<file path="src/rtl/tap_trig_pkg.sv">
// Shared TAP definitions: control bus layout, field extractors and trigger FSM encoding.
// Bus layout: [0] gt, [1] et, [2] lt, [3] trig_en, [4 +: TAP_THR_W] thr.
package tap_trig_pkg;

    localparam int unsigned TAP_THR_W      = 14;
    localparam int unsigned N_TAP_CTL_SIZE = 4 + TAP_THR_W;

    localparam logic [1:0] ST_DISABLED = 2'd0;
    localparam logic [1:0] ST_ARMED    = 2'd1;
    localparam logic [1:0] ST_HOLDOFF  = 2'd2;

    typedef logic [N_TAP_CTL_SIZE-1:0] tap_ctl_t;

    function automatic logic tap_gt(input tap_ctl_t ctl);
        return ctl[0];
    endfunction

    function automatic logic tap_et(input tap_ctl_t ctl);
        return ctl[1];
    endfunction

    function automatic logic tap_lt(input tap_ctl_t ctl);
        return ctl[2];
    endfunction

    function automatic logic tap_trig_en(input tap_ctl_t ctl);
        return ctl[3];
    endfunction

    function automatic logic [TAP_THR_W-1:0] tap_thr(input tap_ctl_t ctl);
        return ctl[4 +: TAP_THR_W];
    endfunction

endpackage

</file>
<file path="src/rtl/tap_cmp.sv">
// Combinational threshold compare; hit is the OR of the selected unsigned relations.
module tap_cmp #(
    parameter int unsigned SMP_W = 14
) (
    input  logic [SMP_W-1:0] smp,
    input  logic [SMP_W-1:0] thr,
    input  logic             gt,
    input  logic             et,
    input  logic             lt,
    output logic             hit
);

    assign hit = (gt && (smp > thr)) || (et && (smp == thr)) || (lt && (smp < thr));

endmodule

</file>
<file path="src/rtl/tap_trig.sv">
// Edge-qualified threshold trigger with programmable holdoff.
// Optional saturating trigger counter enabled by defining TAP_TRIG_CNT_EN.
module tap_trig
    import tap_trig_pkg::*;
#(
    parameter int unsigned HOLDOFF = 16,
    parameter int unsigned SMP_W   = 14
) (
    input  logic                      clk,
    input  logic                      rst,
    input  logic [N_TAP_CTL_SIZE-1:0] ctl,
    input  logic [SMP_W-1:0]          smp,
    input  logic                      smp_vld,
    output logic                      trig,
    output logic [SMP_W-1:0]          trig_smp,
    output logic                      busy
`ifdef TAP_TRIG_CNT_EN
    ,
    output logic [31:0]               trig_cnt
`endif
);

    localparam int unsigned     CNT_W    = (HOLDOFF > 1) ? $clog2(HOLDOFF) : 1;
    localparam logic [CNT_W-1:0] CNT_LOAD = CNT_W'(HOLDOFF - 1);

    logic [1:0]       state_q, state_d;
    logic [CNT_W-1:0] cnt_q, cnt_d;
    logic             hit_d_q, hit_d_d;
    logic             trig_q, trig_d;
    logic [SMP_W-1:0] trig_smp_q, trig_smp_d;
    logic             hit;
    logic             trig_en;
    logic             fire;

    tap_cmp #(
        .SMP_W (SMP_W)
    ) u_cmp (
        .smp (smp),
        .thr (tap_thr(ctl)),
        .gt  (tap_gt(ctl)),
        .et  (tap_et(ctl)),
        .lt  (tap_lt(ctl)),
        .hit (hit)
    );

    assign trig_en = tap_trig_en(ctl);
    assign fire    = smp_vld && hit && !hit_d_q;

    always_comb begin
        state_d    = state_q;
        cnt_d      = cnt_q;
        hit_d_d    = hit_d_q;
        trig_d     = 1'b0;
        trig_smp_d = trig_smp_q;
        if (!trig_en) begin
            // Forcing hit_d high makes re-arming wait for a non-hit sample first.
            state_d = ST_DISABLED;
            cnt_d   = '0;
            hit_d_d = 1'b1;
        end else begin
            if (smp_vld) begin
                hit_d_d = hit;
            end
            case (state_q)
                ST_DISABLED: state_d = ST_ARMED;
                ST_ARMED: begin
                    if (fire) begin
                        trig_d     = 1'b1;
                        trig_smp_d = smp;
                        cnt_d      = CNT_LOAD;
                        state_d    = ST_HOLDOFF;
                    end
                end
                ST_HOLDOFF: begin
                    if (cnt_q == '0) begin
                        state_d = ST_ARMED;
                    end else begin
                        cnt_d = cnt_q - CNT_W'(1);
                    end
                end
                default: state_d = ST_DISABLED;
            endcase
        end
    end

    always_ff @(posedge clk or posedge rst) begin
        if (rst) begin
            state_q    <= ST_DISABLED;
            cnt_q      <= '0;
            hit_d_q    <= 1'b1;
            trig_q     <= 1'b0;
            trig_smp_q <= '0;
        end else begin
            state_q    <= state_d;
            cnt_q      <= cnt_d;
            hit_d_q    <= hit_d_d;
            trig_q     <= trig_d;
            trig_smp_q <= trig_smp_d;
        end
    end

    assign trig     = trig_q;
    assign trig_smp = trig_smp_q;
    assign busy     = (state_q == ST_HOLDOFF);

`ifdef TAP_TRIG_CNT_EN
    logic [31:0] trig_cnt_q;

    always_ff @(posedge clk or posedge rst) begin
        if (rst) begin
            trig_cnt_q <= '0;
        end else if (trig_q && (trig_cnt_q != 32'hFFFF_FFFF)) begin
            trig_cnt_q <= trig_cnt_q + 32'd1;
        end
    end

    assign trig_cnt = trig_cnt_q;
`endif

endmodule

</file>
<file path="config.mk">
export PLATFORM = ihp-sg13g2
export DESIGN_NAME = tap_trig
export DESIGN_NICKNAME = d
export VERILOG_FILES = /design/src/rtl/tap_trig_pkg.sv /design/src/rtl/tap_cmp.sv /design/src/rtl/tap_trig.sv
export SDC_FILE = /design/constraint.sdc
export NUM_CORES = 1
export LEC_CHECK = 0
export ABC_AREA = 1
export BUFFER_PORTS_ARGS = -buffer_cell sg13g2_buf_2
export CAP_MARGIN = 40
export CORE_UTILIZATION = 30
export CTS_CLUSTER_SIZE = 4
export DETAILED_ROUTE_END_ITERATION = 10
export SETUP_SLACK_MARGIN = 0.4
export SYNTH_ARGS = -nofsm -noshare
export SYNTH_HDL_FRONTEND = slang
export SYNTH_SLANG_ARGS = --single-unit
</file>
<file path="constraint.sdc">
create_clock -name clk -period 1.4 [get_ports clk]
set_input_delay 0 -clock clk [delete_from_list [all_inputs] [get_ports clk]]
set_output_delay 0 -clock clk [all_outputs]
set_load 0.1 [all_outputs]
</file>
== Yosys cells after proc, flatten, opt, wreduce, memory -nomap -nowiden ==
Index checks and enable logic that the tools add are counted.
W data, S select, Z words.

* $add $sub $neg: 1
* $lt $le $gt $ge: 2
* Equality and inequality tests: 8
* Multiplexer cells: 13
* Reductions and logical operators: 13

{| class="wikitable"
|+ Operators by type and width
! cell !! number
|-
| $eq A14 B14 Y1 || 1
|-
| $gt A14 B14 Y1 || 1
|-
| $lt A14 B14 Y1 || 1
|-
| $mux W4 || 3
|-
| $pmux W4 S2 || 1
|-
| $mux W2 || 3
|-
| $ne A3 B3 Y1 const B || 2
|-
| $pmux W2 S3 || 1
|-
| $reduce_and A3 Y1 || 2
|-
| $logic_and A1 B1 Y1 || 5
|-
| $mux W1 || 5
|-
| $logic_not A4 Y1 || 1
|-
| $sub A4 B1 Y4 const B || 1
|-
| $ne A3 B1 Y1 const B || 1
|-
| $ne A3 B2 Y1 const B || 1
|-
| $eq A2 B1 Y1 const B || 1
|-
| $eq A2 B2 Y1 const B || 1
|-
| $logic_not A2 Y1 || 1
|-
| $logic_or A1 B1 Y1 || 2
|-
| $ne A2 B1 Y1 const B || 1
|-
| $reduce_and A2 Y1 || 1
|-
| $logic_not A1 Y1 || 1
|}

* Register bits: 22
* Input bits: 35
* Output and inout bits: 16
* Logic and storage cells: 42

== Logic depth before layout (Yosys ltp) ==
Gate-level depths: netlist of run 1.

* Depth after elaboration: 9
* Gate-level depth with buffers: 16

== Modules after synthesis ==
A second synthesis of run 1 with hierarchy kept.

* Cell total of the unflattened synthesis: 158
* Area total of the unflattened synthesis: 2,356.8 um^2

{| class="wikitable"
|+ Modules (own cells, without submodules)
! module !! times used !! cells an instance !! area each (um^2)
|-
| tap_trig || 1 || 82 || 1,734.6
|-
| tap_cmp || 1 || 76 || 622.2
|}

== Worst setup path after synthesis of run 1 ==
Ideal clock, no wire load.

* Kind: register to register
* Start point: register state_q[1]
* End point: register cnt_q[0]
* Library setup time: 0.120 ns
* Arrival: 1.367 ns
* Data required time: 1.280 ns
* Setup slack: -0.087 ns
* Stages on the path, launching flop included: 8
* Path buffers: 0
* Path through: dfrbpq_1 inv_1 nor2_1 o21ai_1 nand3_1 nand2_2 nand2_1 nand2_1

* Word-level cells in the longest chain between the ends: 3

{| class="wikitable"
|+ RTL lines
! item !! RTL line !! text
|-
| from (decl) || tap_trig.sv:26 || <nowiki>logic [1:0] state_q, state_d;</nowiki>
|-
| from (signal assigned) || tap_trig.sv:94 || <nowiki>state_q <= state_d;</nowiki>
|-
| $eq A2 B2 Y1 * || n/a ||
|-
| via busy || tap_trig.sv:16 || <nowiki>output logic busy</nowiki>
|-
| $ne A3 B3 Y1 (no source line), or another cell as far along || n/a ||
|-
| $reduce_and A3 Y1 (no source line) / $mux W4 (equally long branches) || n/a ||
|-
| to (signal assigned) || tap_trig.sv:95 || <nowiki>cnt_q <= cnt_d;</nowiki>
|-
| to (decl) || tap_trig.sv:27 || <nowiki>logic [CNT_W-1:0] cnt_q, cnt_d;</nowiki>
|}

The timed path passes the listed nets; every way through them passes the cells marked *.
A chain may end at the register's enable or synchronous reset.

== Worst setup path after layout of run 1 ==
* Start point: input smp[9]
* End point: register trig_smp_q[5] (netlist: trig_smp[5])

* Word-level cells in the longest chain between the ends: 7

{| class="wikitable"
|+ RTL lines
! item !! RTL line !! text
|-
| from (decl) || tap_trig.sv:12 || <nowiki>input logic [SMP_W-1:0] smp,</nowiki>
|-
| $gt A14 B14 Y1 / $eq A14 B14 Y1 (equally long branches) || tap_cmp.sv:13 || <nowiki>assign hit = (gt && (smp > thr)) || (et && (smp == thr)) || (lt && (smp < thr));</nowiki>
|-
| $logic_and A1 B1 Y1 || tap_cmp.sv:13 ||
|-
| $logic_or A1 B1 Y1 || tap_cmp.sv:13 ||
|-
| $logic_or A1 B1 Y1 * || tap_cmp.sv:13 ||
|-
| $logic_and A1 B1 Y1 * (2 in series) || tap_trig.sv:47 || <nowiki>assign fire = smp_vld && hit && !hit_d_q;</nowiki>
|-
| $reduce_and A3 Y1 (no source line) * || n/a ||
|-
| to (signal assigned) || tap_trig.sv:98 || <nowiki>trig_smp_q <= trig_smp_d;</nowiki>
|-
| to (decl) || tap_trig.sv:30 || <nowiki>logic [SMP_W-1:0] trig_smp_q, trig_smp_d;</nowiki>
|}

Every way passes the cells marked *; elsewhere a longest branch is shown, timed or not.

==> results of run 1 <==
==> timing repair <==
item                                   4_1_cts  5_1_grt
endpoints found under the hold margin        9        1
setup buffers                                9        3
resized for setup                           17        9
setup endpoints to repair                   16       21
pin swaps                                    8        9
hold buffers                                11        1
==> cells in the final DEF, fill, tap and decap left out, types with 7 or more instances in the layout <==
| master | Yosys | layout |
|---|---|---|
| buf_1 | 0 | 12 |
| buf_2 | 0 | 50 |
| dfrbpq_1 | 22 | 20 |
| dlygate4sd3_1 | 0 | 12 |
| inv_1 | 28 | 27 |
| nand2_1 | 33 | 29 |
| nand2_2 | 19 | 23 |
| nand2b_1 | 7 | 7 |
| nand3_1 | 10 | 10 |
| nor2_1 | 9 | 8 |
| o21ai_1 | 25 | 25 |
==> cells by family after synthesis <==
logic type / Yosys count / synth area share, %
flops: 22 / 43.0
buf+inv: 37 / 11.1
compound gates: 35 / 13.1
simple gates: 93 / 32.9
==> cell usage after synthesis, types with 2 or more instances <==
cell,n
nand2b_1,7
a22oi_1,3
nand3_1,10
inv_2,4
nor2b_1,4
nor2b_2,2
a21oi_1,6
nor2_2,4
o21ai_1,25
nand2_1,33
nand2_2,19
inv_1,28
nor2_1,9
dfrbpq_1,22
buf_8,3
==> routing by layer <==
metal | part of all wire [%] | GRT usage, % | vias up
Metal5 | 0 | 0 | -
Metal4 | 1.6 | 0 | 0
Metal3 | 43 | 7.52 | 14
Metal2 | 56 | 11.8 | 579
Metal1 | - | - | 771
==> through the flow <==
step | hold slack, ps | worst slack, ps | total power, mW | std cells | utilization, %
2_1_floorplan | 75.1 | 294 | 1.66 | 187 | -
3_3_place_gp | 158 | 115 | 1.82 | 241 | 37.6
3_5_place_dp | 161 | 67.0 | 1.83 | 241 | 37.6
4_1_cts | 0.247 | 357 | 2.15 | 268 | 43.7
5_1_grt | 2.69 | 191 | 2.24 | 272 | 45.0
6_report | -3.20 | 331 | 2.15 | 272 | 45.0
==> worst paths after layout <==
kind,cells after the start,start,slack [ps],end
min in group asynchronous,2,rst,110,cnt_q[1]
worst min register to register,2,trig_smp[4],290,trig_smp[4]
worst min-delay path,3,smp[12],-3,trig_smp[12]
worst max register to register,9,cnt_q[0],370,cnt_q[3]
max in group asynchronous,3,rst,980,trig_smp[0]
worst max-delay path,14,smp[9],330,trig_smp[5]
==> sequential cells by signal (all words and copies together) (netlist names) <==
signal	flops
trig_smp	14
cnt_q	4
state_q	2
hit_d_q	1
trig	1
==> tightest hold or removal path, cell delays in order <==
cell and delay (ps):
buf_2 70, inv_2 30, o21ai_1 50
==> power by group through the flow <==
| stage | Combinational, mW | Clock, mW | Sequential, mW |
|---|---|---|---|
| after CTS | 0.763 | 0.285 | 1.11 |
| after global placement | 0.711 | 0 | 1.11 |
| after detailed placement | 0.720 | 0 | 1.11 |
| after floorplan | 0.181 | 0 | 1.48 |
| after global routing | 0.817 | 0.305 | 1.12 |
| final | 0.770 | 0.274 | 1.10 |
==> layout make-up <==
| class | instances | area, um2 |
|---|---|---|
| clock buffer | 5 | 72.6 |
| clock inverter | 2 | 10.9 |
| fill | 499 | 4340 |
| inverter | 33 | 201 |
| multi-input combinational | 128 | 1180 |
| sequential | 22 | 1080 |
| timing repair buffer | 82 | 1000 |
==> metrics.yaml, run 1 <==
run_status: "finished with violations"
violations: "negative hold slack"
tightest_slew_ps: 237
place_congestion: 0.511
antenna_cells: 0
ant_nets: 0
cp_cell_sequence: "buf_2 > inv_2 > o21ai_1 > nor2_2 > nand3_1 > nor2_2 > nand2_2 > nand2_2 > nand2_2 > nand3_1 > nand3_1 > buf_8 > buf_16 > o21ai_1"
die_x_um: 126
syn_nets: 222
synth_area_um2: 2510
netlist.area_leader.share_pct: 43.0
clk_latency_ps: 190
clock.fmax_mhz: 936
n_tap_cell: 0
crit_buf_inv: 4
vias_per_cell: 5.01
drc_errors: 0
drive_above_1_share_pct: 39.3
setup_tns_ps: 0
switching_share_pct: 34.7
yosysTopAreaCell: "dfrbpq_1"
firstDrtPassIters: 4
fin_crit_sh_pct: 76.3
core-area_um2: 7890
hp-class: "in2reg"
hold_viol_final: 1
hold_slack_ps: -3.20
slew_headroom_pct: 90.6
drt-wirelength-per-cell_um: 19.6
timing.final.max_slew_violations: 0
routed_wirelength_um: 5320
die_h_um: 126
seq_power_share_pct: 51.4
switchingPower_uw: 747
rows: 23
p_per_area_nw_per_um2: 605
drt-initial-drc-count: 49
synthCells: 187
final_area_um2: 3550
drv_fanout: 0
yosys-top-cells-area: "dfrbpq_1 43%, nand2_1 9.5%, o21ai_1 9.0%"
clockRootBuffer: "buf_4"
area_growth_syn_to_layout_pct: 41.5
cts_tree: "built"
cp_max_fo: 8
p_int_mw: 1.40
ys_types: 23
ioPinCount: 51
cts_buffers: 5
fin_nets: 307
max_stage_delay_ps: 140
globalRouteOverflowTotal: 0
yosys_most_used_dff: "dfrbpq_1"
dpl_cell_area_um2: 2970
grt_max_degree: 9
metal3WireLength_um: 2270
clkTransAtPathRegs_ps: 50
ys.warnings.count: 1
fin_skew_ps: 4.72
leakage_nw: 293
htreeDepth: 2
ir_worst_vdd_mv: 4.69
ys_seq_area_share_pct: 43.0
maxCapViolations: 0
required_ps: 1460
combPwrFrac_pct: 35.9
start_util_pct: 31.8
antenna_found_initial: 0
start_kind: "input pin"
critPathTopFamily: "simple AND/OR/NAND/NOR gates"
dieArea_um2: 16000
grt_pass1_wl_um: 8340
syn_avg_cell_area_um2: 13.4
grt_pass1_vias: 1449
layout_min_cycle_time_ps: 1070
metal4_length_um: 84
setup_viol: 0
critical_path_class: "in2reg"
crit_arrival_ps: 1130
wl_metal2_um: 2970
vias: 1364
hpwlAfterDp_um: 4130
clkSinkCount: 22
slowest_stage: "nand3_1"
endpoint_kind: "flop"
io_buffers: 50
power_frac_clock_pct: 12.8
grt_use_total_pct: 4.70
rsz0062_at_grt: "yes"
cts.path.max_buffers: 2
ys_seq_elements: 22
Power figures use the tool's default switching activity.
==> inputs of run 2 (changes only) <==
Clock period 1.4 ns to 1.1 ns, I/O delays scaled along.
==> run 2 against run 1 <==
Against the previous run:
- the run now ends clean
- first-iteration DRC count decreased by 37%
- sequential share of layout area decreased by 0.39 points
- die area unchanged
- hold slack improved by 8.4 ps
- final area increased by 1.1%
- flip-flop and latch count unchanged
- clock skew decreased by 3.3 ps
- non-clock buffer count increased by 22
- setup slack got worse by 300 ps
- global-route usage decreased by 0.052 points
- sequential power increased by 27%
- critical path type unchanged
==> metrics.yaml, run 2 (synthesized netlist as in run 1, its figures left out) <==
clk_latency_ps: 200
firstDrtPassIters: 4
cp_max_fo: 6
ioPinCount: 51
switching_share_pct: 35.5
setup_viol: 0
crit_arrival_ps: 1150
grt_max_degree: 9
required_ps: 1180
crit_buf_inv: 3
cts_tree: "built"
tightest_slew_ps: 246
timing.final.max_slew_violations: 0
drt-initial-drc-count: 31
critical_path_depth: 16
finalPower_mw: 2.77
clockRootBuffer: "buf_4"
largest_reg_flops: 14
max_stage_delay_ps: 120
n_tap_cell: 0
vias: 1429
run_status: "complete, no violations"
io_buffers: 50
gr-usage-metal3_pct: 7.39
hold_viol_final: 0
antenna_found_initial: 0
p_per_area_nw_per_um2: 770
antenna_cells: 0
die_x_um: 126
drive_above_1_share_pct: 38.4
clock.fmax_mhz: 939
die_h_um: 126
slew_headroom_pct: 90.2
rsz0062_at_grt: "yes"
place_congestion: 0.518
combPwrFrac_pct: 36.2
htreeDepth: 2
fin_skew_ps: 1.42
grt.metal2_usage_pct: 11.7
regArea_um2: 1080
seq_power_share_pct: 50.7
multi_input_area_um2: 1220
hpwlAfterDp_um: 4350
layout_min_cycle_time_ps: 1070
grt_pass1_vias: 1466
final_cell_mix: "50 x buf_2, 45 x buf_1, 32 x nand2_2, 29 x inv_1, 25 x o21ai_1"
place_inst: 276
core-area_um2: 7890
ant_nets: 0
power_frac_clock_pct: 13.1
grt_busiest_layer: "Metal2"
stdcell_count: 294
fillers: 502
clkTransAtPathRegs_ps: 40
utilization_pct: 45.5
fin_nets: 329
fin_crit_sh_pct: 96.8
drv_fanout: 0
drt-wirelength-per-cell_um: 18.7
grt_pass1_wl_um: 8290
clkSinkCount: 22
routed_wirelength_um: 5490
rows: 23
layout_commonest_cell: "buf_2"
worstRegToRegCells: 9
critical_path_class: "in2reg"
start_kind: "input pin"
use_metal4_pct: 0
globalRouteOverflowTotal: 0
endpoint_kind: "flop"
p_int_mw: 1.78
grt_use_total_pct: 4.65
whs_path_depth: 3
crit_top_cell: "nand2_2"
area_growth_syn_to_layout_pct: 43.1
vias_per_cell: 4.86
drc_errors: 0
cp_cell_sequence: "buf_2 > inv_2 > nor2_2 > nor2_2 > nor2b_2 > nand2b_1 > nor2_2 > nand2_2 > nand3_1 > nand3_1 > buf_2 > nand2_2 > nand2_2 > nand2_2 > nand2_2 > nand2_2"
cts.path.max_buffers: 2
hp-class: "in2reg"
switchingPower_uw: 981
dieArea_um2: 16000
slowest_stage: "nor2b_2"
start_util_pct: 31.8
ir_worst_vdd_mv: 7.12
critPathTopFamily: "simple AND/OR/NAND/NOR gates"
leakage_nw: 288
cts_buffers: 5
maxCapViolations: 0
## run 2: cell count changes in the layout (fill, tap and decap cells not counted), moves of 2 or more
| cell | before | now |
|---|---|---|
| buf_1 | 12 | 45 |
| dlygate4sd3_1 | 12 | 2 |
| nand2_1 | 29 | 20 |
| nand2_2 | 23 | 32 |
| buf_16 | 4 | 2 |
| inv_1 | 27 | 29 |
## run 2: cell type report
cell class / count / share of cell area, %
clock buffer: 5 / 2.02
timing repair buffer: 104 / 28.2
inverter: 33 / 5.41
sequential: 22 / 30.1
clock inverter: 2 / 0.303
multi-input combinational: 128 / 34.0
## run 2: final timing paths
kind	from	to	slack [ps]
setup / recovery	ctl[17]	cnt_q[1]	30
hold / removal	ctl[3]	state_q[0]	5
setup reg to reg	cnt_q[1]	cnt_q[1]	100
hold reg to reg	trig_smp[13]	trig_smp[13]	290
max in group asynchronous	rst	trig_smp[13]	750
min in group asynchronous	rst	cnt_q[3]	40
## run 2: repair_timing
| item | 4_1_cts | 5_1_grt |
|---|---|---|
| pin swaps | 5 | 12 |
| hold buffers | 2 | 0 |
| gates resized for setup | 5 | 21 |
| setup buffers | 4 | 5 |
| setup endpoints to repair | 23 | 23 |
| hold endpoints to repair | 1 | 0 |
## run 2: layer usage
metal / vias up / wire, um / part of all wire, %
Metal1: 817 / - / -
Metal2: 604 / 3080 / 56
Metal3: 8 / 2390 / 43
Metal4: 0 / 27 / 0.49
Metal5: - / 0 / 0
## run 2: stage by stage
step | TNS, ps | hold slack [ps] | worst slack (ps) | instance area (um2)
6_report | 0 | 5.23 | 34.9 | 3590
5_1_grt | -973 | 1.26 | -92.3 | 3590
4_1_cts | 0 | 1.78 | 100 | 3420
3_5_place_dp | -1880 | 159 | -123 | 3250
3_3_place_gp | -1190 | 165 | -92.2 | 3250
2_1_floorplan | -22.8 | 75.1 | -5.83 | 2540
## run 2: power groups by stage
stage / clock network (mW) / registers, mW / logic (mW)
after floorplan: 0 / 1.89 / 0.231
after global placement: 0 / 1.42 / 0.945
after detailed placement: 0 / 1.41 / 0.955
after CTS: 0.369 / 1.40 / 0.971
after global routing: 0.404 / 1.42 / 1.06
final: 0.363 / 1.40 / 1.00
## run 2: worst reg2reg max path, delay by kind of cell, from the launching register on
family,cells,stage delay [ps]
AND/OR/NAND/NOR,6,420
AO/OA/AOI/OAI,1,110
buffers and inverters,2,170
flip-flops,1,190
==> inputs of run 3 (changes only) <==
Clock period 1.1 ns to 1.31 ns, I/O delays scaled along.
==> run 3 against run 2 <==
Against the previous run:
- global-route usage increased by 0.097 points
- sequential share of layout area increased by 0.67 points
- critical endpoint is now cnt_q[3]
- critical path type is now reg2reg
- clock-buffer cell count stayed put
- final cell count shrank 6.5%
==> metrics.yaml, run 3 (synthesized netlist as in run 1, its figures left out) <==
critical_path_class: "reg2reg"
largest_reg_flops: 14
crit_top_cell: "nand2_2"
tightest_slew_ps: 244
metal3WireLength_um: 2340
top_layer: "Metal4"
n_tap_cell: 0
grt_max_degree: 9
drc_errors: 0
required_ps: 1380
setup_tns_ps: 0
final_cell_mix: "48 x buf_2, 29 x inv_1, 28 x nand2_2, 25 x o21ai_1, 24 x nand2_1"
antenna_found_initial: 0
clkSinkCount: 22
globalRouteOverflowTotal: 0
place_inst: 241
drt-initial-drc-count: 52
htreeDepth: 2
die_h_um: 126
rows: 23
grt_pass1_wl_um: 8550
io_buffers: 50
slowest_stage: "dfrbpq_2"
endpoint_kind: "flop"
metal4_length_um: 68
firstDrtPassIters: 4
start_kind: "flop"
whs_path_depth: 3
maxCapViolations: 0
hp-class: "in2reg"
worstHoldStart: "smp[3]"
wl_metal2_um: 3010
p_per_area_nw_per_um2: 659
layout_commonest_cell: "buf_2"
finalPower_mw: 2.32
routed_wirelength_um: 5410
vias: 1390
cp_cell_sequence: "or2_1 > nor2_1 > inv_1 > o21ai_1 > nand3_1 > buf_4 > nand2_2 > nand2_2 > nand2_2"
rsz0062_at_grt: "yes"
stdcell_count: 275
ir_worst_vdd_mv: 4.59
cp_max_fo: 5
clkTransAtPathRegs_ps: 40
leakage_nw: 293
dpl_cell_area_um2: 2970
ant_nets: 0
cts_tree: "built"
dieArea_um2: 16000
reg2reg_from: "cnt_q[1]"
timing.final.max_slew_violations: 0
area_growth_syn_to_layout_pct: 40.2
layout_min_cycle_time_ps: 1050
worstRegToRegCells: 9
final_area_um2: 3520
hpwlAfterDp_um: 4140
reg2reg_to: "cnt_q[3]"
die_x_um: 126
place_congestion: 0.513
drv_fanout: 0
hold_viol_final: 0
hold_slack_ps: 5.15
rrSetupSlack_ps: 260
cts_buffers: 5
drive_above_1_share_pct: 39.3
grt_use_total_pct: 4.74
fin_skew_ps: 3.73
fin_crit_sh_pct: 79.8
clk_latency_ps: 190
crit_arrival_ps: 1120
ioPinCount: 51
antenna_cells: 0
start_util_pct: 31.8
min_to: "trig_smp[3]"
run_status: "complete, no violations"
vias_per_cell: 5.05
grt_pass1_vias: 1483
setup_viol: 0
slew_headroom_pct: 90.3
clockRootBuffer: "buf_4"
fin_nets: 310
clock.fmax_mhz: 956
drt-wirelength-per-cell_um: 19.7
max_stage_delay_ps: 190
cts.path.max_buffers: 2
core-area_um2: 7890
-- run 3: timing repair --
action	4_1_cts	5_1_grt
pin swaps	5	9
hold endpoints to repair	11	0
gates resized for setup	9	13
hold buffers	12	0
setup endpoints to repair	19	21
setup buffers	10	5
-- run 3: worst max path at each step --
stage,start,end,slack [ps],depth (start not counted)
6_report,cnt_q[1],cnt_q[3],260,9
5_1_grt,ctl[17],trig_smp[3],150,15
4_1_cts,ctl[16],trig_smp[3],310,14
3_5_place_dp,smp[9],trig_smp[3],80,14
3_3_place_gp,smp[9],trig_smp[2],110,15
2_1_floorplan,state_q[1],cnt_q[0],200,7
-- run 3: area by class of cell --
cell class / instances / area [um2]
Fill cell: 503 / 4370
Multi-Input combinational cell: 128 / 1200
Sequential cell: 22 / 1080
Timing Repair Buffer: 85 / 960
Inverter: 33 / 194
Clock buffer: 5 / 72.6
Clock inverter: 2 / 10.9
-- run 3: layer usage --
metal / global-route usage (%) / vias up
Metal5: 0 / -
Metal4: 0 / 0
Metal3: 7.61 / 21
Metal2: 11.9 / 593
Metal1: - / 776
-- run 3: critical path, delay by kind of cell, from the launching register on --
| family | cells | cell delay, ps |
|---|---|---|
| AND/OR/NAND/NOR | 6 | 460 |
| flip-flops | 1 | 190 |
| buffers and inverters | 2 | 150 |
| AO/OA/AOI/OAI | 1 | 140 |
-- run 3: power breakdown --
| group | total, mW | switching [mW] | internal [mW] |
|---|---|---|---|
| logic | 0.841 | 0.598 | 0.243 |
| clock network | 0.297 | 0.151 | 0.145 |
| registers | 1.18 | 0.0645 | 1.12 |
| total | 2.32 | 0.814 | 1.50 |
-- run 3: stage by stage --
step	utilization, %	setup slack, ps
after detailed placement	37.6	83.7
after global placement	37.6	112
after global routing	44.6	155
final	44.6	264
after CTS	43.1	310
after floorplan	-	204
